`src/rtl/vga_fb_arbiter.sv`:
```
// Purpose: shares one synchronous frame-buffer RAM between the VGA read path and a renderer write port.
// Latency: pixel tick at t -> read issued t+1 -> pix_rgb valid from t+2+MEM_LAT; writes go to the RAM in the handshake cycle.
// Backpressure: display reads take strict priority; wr_ready drops while a read is pending or in flight.
module vga_fb_arbiter #(
  parameter int FB_W    = 320,
  parameter int FB_H    = 240,
  parameter int ADDR_W  = 17,
  parameter int DATA_W  = 12,
  parameter int MEM_LAT = 1
) (
  input  logic              clk,
  input  logic              reset,
  input  logic              pixel_tick,
  input  logic [9:0]        x_pixel,
  input  logic [9:0]        y_pixel,
  input  logic              DE,
  input  logic              wr_valid,
  output logic              wr_ready,
  input  logic [ADDR_W-1:0] wr_addr,
  input  logic [DATA_W-1:0] wr_data,
  output logic              wr_err,
  output logic              mem_en,
  output logic              mem_we,
  output logic [ADDR_W-1:0] mem_addr,
  output logic [DATA_W-1:0] mem_wdata,
  input  logic [DATA_W-1:0] mem_rdata,
  output logic [DATA_W-1:0] pix_rgb,
  output logic              rd_overrun
);

  // Number of frame-buffer pixels as an address-width constant for range checks.
  localparam logic [ADDR_W-1:0] FB_N   = ADDR_W'(FB_W * FB_H);
  localparam logic [ADDR_W-1:0] FB_W_A = ADDR_W'(FB_W);

  typedef enum logic [0:0] {
    IDLE    = 1'b0,
    RD_WAIT = 1'b1
  } state_t;

  state_t              state, state_nxt;
  logic [1:0]          wait_cnt, wait_cnt_nxt;
  logic                rd_pend;
  logic [ADDR_W-1:0]   rd_addr;
  logic [MEM_LAT:0]    blank_pipe;
  logic                rd_issue;
  logic                rd_done;
  logic                wr_in_range;

  // 2x2 upscale: each buffer pixel covers two display columns and two rows.
  logic [9:0]          x_half;
  logic [9:0]          y_half;
  logic [ADDR_W-1:0]   req_addr;

  assign x_half      = x_pixel >> 1;
  assign y_half      = y_pixel >> 1;
  assign req_addr    = ADDR_W'(y_half) * FB_W_A + ADDR_W'(x_half);
  assign wr_in_range = (wr_addr < FB_N);

  // Arbitration FSM: state and read-latency counter.
  always_ff @(posedge clk or posedge reset) begin
    if (reset) begin
      state    <= IDLE;
      wait_cnt <= 2'd0;
    end else begin
      state    <= state_nxt;
      wait_cnt <= wait_cnt_nxt;
    end
  end

  // Next state and RAM port drive; outputs are zero whenever the port is unused.
  always_comb begin
    state_nxt    = state;
    wait_cnt_nxt = wait_cnt;
    mem_en       = 1'b0;
    mem_we       = 1'b0;
    mem_addr     = '0;
    mem_wdata    = '0;
    wr_ready     = 1'b0;
    wr_err       = 1'b0;
    rd_issue     = 1'b0;
    rd_done      = 1'b0;
    case (state)
      IDLE: begin
        if (rd_pend) begin
          mem_en       = 1'b1;
          mem_addr     = rd_addr;
          rd_issue     = 1'b1;
          state_nxt    = RD_WAIT;
          wait_cnt_nxt = 2'(MEM_LAT);
        end else if (!reset) begin
          // Reset gates the ready so no write slips through while held in reset.
          wr_ready = 1'b1;
          if (wr_valid) begin
            if (wr_in_range) begin
              mem_en    = 1'b1;
              mem_we    = 1'b1;
              mem_addr  = wr_addr;
              mem_wdata = wr_data;
            end else begin
              // Out-of-range writes are consumed and flagged, never reach the RAM.
              wr_err = 1'b1;
            end
          end
        end
      end
      RD_WAIT: begin
        wait_cnt_nxt = wait_cnt - 2'd1;
        if (wait_cnt == 2'd1) begin
          rd_done   = 1'b1;
          state_nxt = IDLE;
        end
      end
      default: begin
        state_nxt = IDLE;
      end
    endcase
  end

  // Display request capture; a newer tick replaces any still-pending request.
  always_ff @(posedge clk or posedge reset) begin
    if (reset) begin
      rd_pend <= 1'b0;
      rd_addr <= '0;
    end else begin
      if (pixel_tick) begin
        rd_pend <= DE;
        if (DE) begin
          rd_addr <= req_addr;
        end
      end else if (rd_issue) begin
        rd_pend <= 1'b0;
      end
    end
  end

  // Sticky overrun: a tick found the previous request not yet issued.
  always_ff @(posedge clk or posedge reset) begin
    if (reset) begin
      rd_overrun <= 1'b0;
    end else if (pixel_tick && rd_pend) begin
      rd_overrun <= 1'b1;
    end
  end

  // Blank tokens travel a pipe as long as the read path so black lands on the same cycle.
  always_ff @(posedge clk or posedge reset) begin
    if (reset) begin
      blank_pipe <= '0;
    end else begin
      blank_pipe <= {blank_pipe[MEM_LAT-1:0], pixel_tick && !DE};
    end
  end

  // Pixel output register: load returning read data, or black for a blank slot.
  always_ff @(posedge clk or posedge reset) begin
    if (reset) begin
      pix_rgb <= '0;
    end else if (rd_done) begin
      pix_rgb <= mem_rdata;
    end else if (blank_pipe[MEM_LAT]) begin
      pix_rgb <= '0;
    end
  end

endmodule

```
`config.mk`:
```
export PLATFORM = asap7
export DESIGN_NAME = vga_fb_arbiter
export DESIGN_NICKNAME = d
export VERILOG_FILES = /design/src/rtl/vga_fb_arbiter.sv
export SDC_FILE = /design/constraint.sdc
export NUM_CORES = 1
export LEC_CHECK = 0
export ABC_CLOCK_PERIOD_IN_PS = 423
export BUFFER_PORTS_ARGS = -buffer_cell BUFx4_ASAP7_75t_R
export CAP_MARGIN = 5
export CORE_ASPECT_RATIO = 1.2
export CORE_MARGIN = 2
export CORE_UTILIZATION = 51
export CORNER = TC
export DETAILED_ROUTE_END_ITERATION = 7
export PLACE_DENSITY_LB_ADDON = 0.2
export SLEW_MARGIN = 20
export SYNTH_ARGS = -nofsm -noshare
export SYNTH_HDL_FRONTEND = slang
export SYNTH_SLANG_ARGS = --single-unit
export TNS_END_PERCENT = 20
```
`constraint.sdc`:
```
# times in ps, capacitances in fF
create_clock -name clk -period 423 [get_ports clk]
set_input_delay 21.15 -clock clk [delete_from_list [all_inputs] [get_ports clk]]
set_output_delay 21.15 -clock clk [all_outputs]
set_load 5 [all_outputs]
```
==> impl_metrics.tcl, run 1 <==
set metrics [dict create \
    status "finished clean" \
    ios 112 \
    cp.arrival_ps 351 \
    r2r-start "state$_DFF_PP0_" \
    grtUsageTotal_pct 7.28 \
    synth-async-reset-ratio_pct 100 \
    finalSetupTns_ps 0 \
    antenna_cells 0 \
    worstPathRequired_ps 402 \
    yosysWarnings 1 \
    yosys.area.top_type_share_pct 36.3 \
    die_w_um 11.8 \
    crit_chain "BUFx3 -> AND5x1 -> AO32x1 -> BUFx4" \
    critPathKind "flop to output port" \
    min_period_over_period_pct 88.0 \
    p_leak_nw 44.0 \
    yosysTopAreaCell "DFFASRHQNx1" \
    cts_buffers 5 \
    vias 3209 \
    cts-root-buf "BUFx2" \
    ys_ff_latch 36 \
    skew_ps 5.11 \
    fillCellCount 363 \
    min_path_type "input port to flop" \
    synthesis.area_um2 37.6 \
    grt_max_degree 39 \
    rows 34 \
    start_kind "flop" \
    final.min_clock_period_ps 372 \
    finalWirelength_um 954 \
    syn_avg_cell_area_um2 0.129 \
    synth_area_leaders "DFFASRHQNx1 36%, AND2x2 6.1%, OA21x2 6.0%, AO32x1 5.3%, INVx1 5.2%" \
    worstPathMaxFanout 30 \
    die_h_um 13.4 \
    drive_gt1_share_pct 48.8 \
    drt_iter0_drc 80 \
    drcViolationCount 0 \
    timing.rr.end "pix_rgb[1]$_DFFE_PP0P_" \
    cpPeakStageDelay_ps 112 \
    gr-total-overflow 0 \
    r2r_cells 4 \
    finalMaxSlewViolations 0 \
    area_delta_synth_final_pct 42.4 \
    rrSetupSlack_ps 190 \
    core_area_um2 71.4 \
    p_per_area_mw_per_mm2 8920 \
    max_slew.worst_pin.slew_ps 162 \
    cts_tree "built" \
    drtPass1Iterations 5 \
    finalSetupViolations 0 \
    avgRoutedWirePerCell_um 1.85 \
    fmax_ghz 2.69 \
    clock-sinks 36 \
    relSlewSlack_pct 49.3 \
    yosysSeqAreaShare_pct 36.3 \
    nNetsFinal 518 \
    hold_path_end "pix_rgb[3]$_DFFE_PP0P_" \
    syn_inst 291 \
    die_area_um2 159 \
    io_buffers 109 \
    postCtsSetupBuffers 0 \
    synth_top_flop_cell "DFFASRHQNx1" \
    clockBufferDepth 2 \
    ant_nets 0 \
    vias_per_cell 6.21 \
    grt_pass1_vias 3092 \
    hold_depth 3 \
    clock_latency_ps 53 \
    slowest_stage "AND5x1" \
    postLayoutCoreUtil_pct 74.9 \
    register_area_um2 13.6 \
    worstSetupEndpointType "output port" \
    cts_max_level 2 \
    gp_congestion 0.570 \
    grt_pass1_wl_um 1500 \
    multiInputGateArea_um2 20.5 \
    cap_violations 0 \
    start_util_pct 52.6 \
    post-dp-hpwl_um 764 \
    hp-start "mem_rdata[3]" \
    ir_worst_vdd_v 0.00213 \
    clk_pin_slew_ps 37 \
    hold_violations 0 \
    rsz0062_at_grt "no" \
    yosysUniqueCellTypes 32 \
]
-- timing repair --
action | CTS | global route
hold endpoints to repair | 21 | 0
gates resized for setup | 0 | 0
hold buffers | 20 | 0
-- per-stage QoR --
step | area, µm² | std cells | power [mW] | hold slack [ps] | setup WS (ps)
2_1_floorplan | 39.1 | 326 | 0.335 | 27.9 | 36.3
3_3_place_gp | 51.2 | 489 | 0.405 | 47.1 | 41.1
3_5_place_dp | 51.2 | 489 | 0.409 | 48.3 | 36.6
4_1_cts | 53.5 | 517 | 0.479 | 3.63 | 50.1
5_1_grt | 53.5 | 517 | 0.494 | 0.880 | 35.2
6_report | 53.5 | 517 | 0.477 | 5.26 | 50.8
-- cells in the mapped netlist (all sizes together), types with 2 or more instances --
library cell	n
INV	46
DFFASRHQN	36
AND2	26
OA21	22
AO21	20
NAND2	20
AND3	18
BUF	18
AO32	17
XNOR2	12
OR3	8
XOR2	8
AND4	5
OA211	5
FA	4
OR2	4
AO22	3
NOR2	3
OAI22	3
OR4	3
AND5	2
AOI21	2
-- power by group --
part,switching [mW],internal (mW)
Sequential,0.0150,0.125
Combinational,0.138,0.130
Clock,0.0356,0.0333
-- critical path: cells and delay by family, from the launching register on --
kind | cells | cell delay (ps)
compound gates | 1 | 45
buf+inv | 2 | 73
flops | 1 | 61
simple gates | 1 | 112
-- per-layer routing --
layer / track usage (%) / vias to the layer above / wire (µm)
M1: - / 1247 / -
M2: 14.4 / 1663 / 311
M3: 14.5 / 233 / 450
M4: 2.23 / 66 / 99
M5: 4.57 / 0 / 92
M6: 0 / 0 / 0
M7: 0 / - / 0
-- registers in the layout, indices dropped and copies added (netlist names) --
register	count
rd_addr	17
blank_pipe	2
wait_cnt	2
pix_rgb	12
rd_pend	1
state	1
rd_overrun	1
-- kinds of logic (layout without fill, tap and decap cells) --
kind of cell               Yosys count  in the layout  synth area share (%)
xor gates and xnor gates            20             20                  8.58
and+or+nand+nor                     91             91                  22.3
buffers and inverters               64            187                  9.08
adders and majority gates            5              5                  2.52
DFF                                 36             36                  36.3
other                                1             36                 0.116
AOI/OAI and AO/OA                   74             74                  21.1
-- layout by cell type (no fill, tap or decap) --
| cell type | synthesis | final |
|---|---|---|
| AO22x1 | 3 | 3 |
| AOI21x1 | 2 | 2 |
| OA21x2 | 22 | 22 |
| BUFx4 | 0 | 109 |
| XOR2x2 | 8 | 8 |
| OR4x1 | 3 | 3 |
| OR2x6 | 1 | 1 |
| OAI22x1 | 3 | 3 |
| OR3x1 | 8 | 8 |
| AND3x1 | 18 | 18 |
| OAI21x1 | 1 | 1 |
| AND2x2 | 26 | 26 |
| BUFx10 | 0 | 2 |
| AOI211x1 | 1 | 1 |
| INVx5 | 0 | 1 |
| FAx1 | 4 | 4 |
| XNOR2x1 | 1 | 1 |
| BUFx2 | 17 | 25 |
| NAND3x1 | 1 | 1 |
| NOR3x1 | 1 | 1 |
| TIEHIx1 | 1 | 36 |
| NAND2x1 | 20 | 20 |
| INVx1 | 45 | 45 |
| BUFx3 | 0 | 4 |
| AND4x1 | 5 | 5 |
| AO21x1 | 20 | 20 |
| INVx2 | 1 | 1 |
| MAJx2 | 1 | 1 |
| NOR2x1 | 3 | 3 |
| XNOR2x2 | 11 | 11 |
| AND5x1 | 2 | 2 |
| OA211x2 | 5 | 5 |
| AO32x1 | 17 | 17 |
| DFFASRHQNx1 | 36 | 36 |
| OR2x2 | 3 | 3 |
-- area by class of cell --
cell class	instances	share of cell area, %
clock buffer	7	1.44
tie	36	2.94
clock inverter	1	0.191
inverter	46	3.79
timing repair buffer	133	24.2
multi-input combinational	190	38.2
sequential	36	25.5
tap	68	3.71
-- how the worst max path moves through the flow --
| stage | start | to | slack [ps] |
|---|---|---|---|
| after floorplan | y_pixel[3] | rd_addr[16]$_DFFE_PP0P_ | 36 |
| after global placement | y_pixel[3] | rd_addr[16]$_DFFE_PP0P_ | 41 |
| after detailed placement | y_pixel[3] | rd_addr[16]$_DFFE_PP0P_ | 37 |
| after CTS | state$_DFF_PP0_ | mem_addr[12] | 50 |
| after global routing | state$_DFF_PP0_ | mem_addr[5] | 35 |
| final | state$_DFF_PP0_ | mem_addr[12] | 51 |
Note: power is estimated with default switching activity, not from simulation.
==> inputs of run 2 (changes only) <==
- GPL_TIMING_DRIVEN: not set -> 0
==> impl_metrics.tcl, run 2 (synthesis results as in run 1) <==
set metrics [dict create \
    cts-root-buf "BUFx2" \
    power_frac_clock_pct 11.8 \
    die_h_um 13.4 \
    fmax_ghz 2.71 \
    most-common-layout-cells "108 x BUFx4, 44 x INVx1, 44 x BUFx2" \
    power_frac_seq_pct 29.6 \
    cts_tree "built" \
    grtUsageTotal_pct 7.30 \
    ir_worst_vdd_v 0.00233 \
    crit_family "compound AO/OA/AOI/OAI gates" \
    final.min_clock_period_ps 368 \
    cts_hold_buf 21 \
    finalSetupViolations 0 \
    drt_iter0_drc 71 \
    area_delta_synth_final_pct 44.5 \
    grt_pass1_wl_um 1500 \
    drcViolationCount 0 \
    start_util_pct 52.6 \
    crit_chain "BUFx4 -> AND2x2 -> FAx1 -> INVx1 -> OA211x2 -> OA21x2 -> AO21x1 -> XNOR2x2 -> OR4x1 -> OR4x1 -> OA211x2" \
    postCtsSetupBuffers 0 \
    cts_resized 0 \
    finalSetupTns_ps 0 \
    status "finished clean" \
    relSlewSlack_pct 47.7 \
    vias 3278 \
    largestRegisters "rd_addr (17), pix_rgb (12)" \
    rows 34 \
    grt_max_degree 40 \
    gr-total-overflow 0 \
    p_per_area_mw_per_mm2 8690 \
    crit_cells 11 \
    vias_per_cell 6.18 \
    final_common_cell "BUFx4" \
    gp_congestion 0.574 \
    clock-sinks 36 \
    die_area_um2 159 \
    clk_pin_slew_ps 32 \
    sw_frac_of_total_pct 39.6 \
    rsz0062_at_grt "no" \
    nNetsFinal 532 \
    cts_buffers 5 \
    p_total_mw 0.472 \
    largest_register_ffs 17 \
    cts_max_level 2 \
    drtPass1Iterations 4 \
    grt_pass1_vias 3044 \
    max_slew.worst_pin.slew_ps 167 \
    r2r_cells 5 \
    finalMaxSlewViolations 0 \
    avgRoutedWirePerCell_um 1.84 \
    start_kind "input port" \
    cap_violations 0 \
    drive_gt1_share_pct 50.4 \
    post-dp-hpwl_um 799 \
    worstPathRequired_ps 468 \
    fin_ws_ps 54.6 \
    p_comb_share_pct 58.6 \
    antenna_cells 0 \
    ant_nets 0 \
    skew_ps 4.24 \
    top_register "rd_addr" \
    hold_violations 0 \
    finalWirelength_um 976 \
    pre_cts_ws_ps 4.88 \
    p_leak_nw 44.8 \
    worstPathMaxFanout 6 \
    io_buffers 108 \
    min_period_over_period_pct 87.1 \
    fillCellCount 367 \
    worstPathBufferInverterCount 2 \
    hold_depth 3 \
    p_int_mw 0.285 \
    die_w_um 11.8 \
    power.switching_mw 0.187 \
    cpPeakStageDelay_ps 47 \
    core_area_um2 71.4 \
    critPathKind "input port to flop" \
    clock_latency_ps 51 \
    slowest_stage "OR4x1" \
    worstSetupEndpointType "flop" \
    clockBufferDepth 2 \
    min_path_type "input port to flop" \
    cp.arrival_ps 414 \
    ios 112 \
    postLayoutCoreUtil_pct 76.0 \
]
## run 2: per-stage QoR
step | cells | area [µm²] | hold slack, ps
6_report | 530 | 54.3 | 8.32
3_3_place_gp | 502 | 52.1 | 46.8
4_1_cts | 530 | 54.3 | 7.75
3_5_place_dp | 502 | 52.1 | 47.5
2_1_floorplan | 326 | 39.1 | 27.9
5_1_grt | 530 | 54.3 | 4.99
## run 2: routing by layer
metal	vias to the layer above	routed length (µm)	GRT usage, %	part of all wire, %
M1	1273	-	-	-
M2	1709	324	15.3	33
M3	234	470	14.8	48
M4	62	107	1.79	11
M5	0	74	3.72	7.6
M6	0	0	0	0
M7	-	0	0	0
## run 2: tightest hold or removal path, delay by kind of cell
kind	cells	cell delay [ps]
AO/OA/AOI/OAI	1	20
buffers and inverters	2	38
## run 2: final cells by class
| cell class | instances | area (µm²) | share of cell area, % |
|---|---|---|---|
| flip-flops and latches | 36 | 13.6 | 25.1 |
| repair buffers | 129 | 12.6 | 23.1 |
| tie cells | 36 | 1.57 | 2.90 |
| multi-input cells | 190 | 20.5 | 37.7 |
| inverters | 46 | 2.04 | 3.76 |
| well taps | 68 | 1.98 | 3.65 |
| plain buffers | 18 | 1.39 | 2.55 |
| clock buffers | 7 | 0.642 | 1.18 |
## run 2: final timing paths
kind / startpoint / end / slack, ps
setup / recovery: y_pixel[1] / rd_addr[16]$_DFFE_PP0P_ / 55
hold / removal: mem_rdata[0] / pix_rgb[0]$_DFFE_PP0P_ / 8
setup reg to reg: wait_cnt[1]$_DFFE_PP0P_ / pix_rgb[1]$_DFFE_PP0P_ / 203
hold reg to reg: blank_pipe[0]$_DFF_PP0_ / blank_pipe[1]$_DFF_PP0_ / 41
max in group asynchronous: reset / rd_addr[7]$_DFFE_PP0P_ / 374
min in group asynchronous: reset / rd_addr[3]$_DFFE_PP0P_ / 10
## run 2: power groups by stage
stage	logic [mW]	registers, mW	clock network (mW)
after floorplan	0.194	0.141	0
after global placement	0.270	0.142	0
after detailed placement	0.273	0.143	0
after CTS	0.277	0.139	0.0561
after global routing	0.287	0.141	0.0586
final	0.276	0.140	0.0558
==> inputs of run 3 (changes only) <==
- BUFFER_PORTS_ARGS: -buffer_cell BUFx4_ASAP7_75t_R -> not set
- CORE_UTILIZATION: 51 -> 34
- DONT_BUFFER_PORTS: not set -> 1
==> impl_metrics.tcl, run 3 (synthesis results as in run 1) <==
set metrics [dict create \
    postLayoutCoreUtil_pct 43.1 \
    top_register "rd_addr" \
    rows 42 \
    grtUsageTotal_pct 5.59 \
    start_kind "input port" \
    area_delta_synth_final_pct 23.7 \
    sw_frac_of_total_pct 41.2 \
    worstPathBufferInverterCount 2 \
    r2r_cells 6 \
    cpPeakStageDelay_ps 47 \
    die_w_um 13.6 \
    cts_tree "built" \
    setup.worst_path.start "y_pixel[3]" \
    skew_ps 2.68 \
    clock_latency_ps 55 \
    clk_pin_slew_ps 21 \
    nNetsFinal 456 \
    hold_violations 0 \
    gr-total-overflow 0 \
    cts_hold_buf 48 \
    min_path_type "input port to flop" \
    fmax_ghz 2.83 \
    finalSetupTns_ps 0 \
    avgRoutedWirePerCell_um 2.13 \
    endpoint "rd_addr[16]$_DFFE_PP0P_" \
    slowest_stage "OR4x1" \
    power.switching_mw 0.184 \
    vias 2965 \
    ir_worst_vdd_v 0.00372 \
    timing.rr.end "pix_rgb[3]$_DFFE_PP0P_" \
    min_period_over_period_pct 83.4 \
    finalWirelength_um 1000 \
    most-common-layout-cells "70 x BUFx2, 44 x INVx1, 36 x DFFASRHQNx1, 36 x TIEHIx1, 26 x AND2x2" \
    cts_buffers 5 \
    cts-root-buf "BUFx4" \
    ant_nets 0 \
    p_per_area_mw_per_mm2 9600 \
    io_buffers 0 \
    fillCellCount 578 \
    drt_iter0_drc 66 \
    grt_pass1_vias 2790 \
    r2r-start "wait_cnt[1]$_DFFE_PP0P_" \
    relSlewSlack_pct 73.7 \
    antenna_cells 0 \
    post-dp-hpwl_um 825 \
    worstPathRequired_ps 471 \
    grt_pass1_wl_um 1500 \
    cts_max_level 2 \
    p_comb_share_pct 53.8 \
    crit_chain "BUFx6f -> AND2x2 -> FAx1 -> INVx1 -> OA211x2 -> OA21x2 -> AO21x1 -> XNOR2x2 -> OR4x1 -> OR4x1 -> OA211x2" \
    crit_family "compound AO/OA/AOI/OAI gates" \
    power_frac_clock_pct 14.9 \
    status "finished clean" \
    core_area_um2 108 \
    die_h_um 15.5 \
    largest_register_ffs 17 \
    cts_resized 0 \
    drcViolationCount 0 \
    largestRegisters "rd_addr (17), pix_rgb (12)" \
    gp_congestion 0.557 \
    cap_violations 0 \
    p_leak_nw 31.9 \
    rsz0062_at_grt "no" \
    worstPathMaxFanout 10 \
    finalMaxSlewViolations 0 \
    cp.arrival_ps 401 \
    final.min_clock_period_ps 353 \
    drive_gt1_share_pct 40.8 \
    start_util_pct 34.8 \
    worstSetupEndpointType "flop" \
    clockBufferDepth 2 \
    ios 112 \
    p_int_mw 0.262 \
    rrSetupSlack_ps 190 \
    max_slew.worst_pin.slew_ps 84.1 \
    clock-sinks 36 \
    drtPass1Iterations 4 \
    critPathKind "input port to flop" \
    grt_max_degree 21 \
    power_frac_seq_pct 31.3 \
    finalSetupViolations 0 \
    die_area_um2 211 \
    vias_per_cell 6.30 \
    crit_cells 11 \
    postCtsSetupBuffers 0 \
    final_common_cell "BUFx2" \
]
-- run 3: cell types whose count changed in the layout (fill, tap and decap cells not counted), sizes merged --
cell / before / now
BUF: 154 / 78
INV: 46 / 47
-- run 3: power groups by stage --
stage	registers, mW	clock network [mW]	logic (mW)
final	0.140	0.0663	0.240
after CTS	0.140	0.0680	0.241
after floorplan	0.141	0	0.194
after global placement	0.142	0	0.213
after global routing	0.141	0.0706	0.252
after detailed placement	0.142	0	0.215
-- run 3: how the worst min path moves through the flow --
stage | slack [ps] | cells past startpoint | to | startpoint
after floorplan | 28 | 1 | blank_pipe[0]$_DFF_PP0_ | pixel_tick
after global placement | 29 | 1 | blank_pipe[0]$_DFF_PP0_ | pixel_tick
after detailed placement | 28 | 1 | wait_cnt[0]$_DFFE_PP0P_ | reset
after CTS | 0.3 | 3 | rd_addr[15]$_DFFE_PP0P_ | DE
after global routing | 0.3 | 3 | pix_rgb[3]$_DFFE_PP0P_ | mem_rdata[3]
final | 1 | 3 | rd_addr[15]$_DFFE_PP0P_ | DE
-- run 3: worst min-delay path: stages --
cell and delay [ps]:
NAND2x1 22, NAND2x1 12, OA21x2 16
-- run 3: per-layer routing --
metal,routed length [µm],track usage [%],vias to the layer above,share of wire (%)
M3,479,11.3,189,48
M6,0,0,0,0
M2,341,11.0,1589,34
M5,60,2.40,2,6.0
M4,121,2.63,62,12
M1,-,-,1123,-
M7,0,0,-,0
-- run 3: layout make-up --
class | instances | area [µm²] | share of cell area [%]
plain buffers | 18 | 1.39 | 2.98
clock buffers | 7 | 0.758 | 1.63
multi-input cells | 190 | 20.5 | 44.0
clock inverters | 1 | 0.0875 | 0.188
flip-flops and latches | 36 | 13.6 | 29.4
inverters | 46 | 2.04 | 4.39
well taps | 84 | 2.45 | 5.27
repair buffers | 53 | 4.05 | 8.73
tie cells | 36 | 1.57 | 3.39
-- run 3: per-stage QoR --
step	power, mW	setup WS (ps)	std cells	cell area (µm²)	hold WS [ps]
finish	0.446	70.0	471	46.5	1.06
global route	0.463	58.2	471	46.5	0.318
CTS	0.449	70.8	467	46.2	0.337
detailed placement	0.357	13.9	411	41.8	27.9
global placement	0.355	15.7	410	41.5	29.2
floorplan	0.335	36.3	326	39.1	27.9
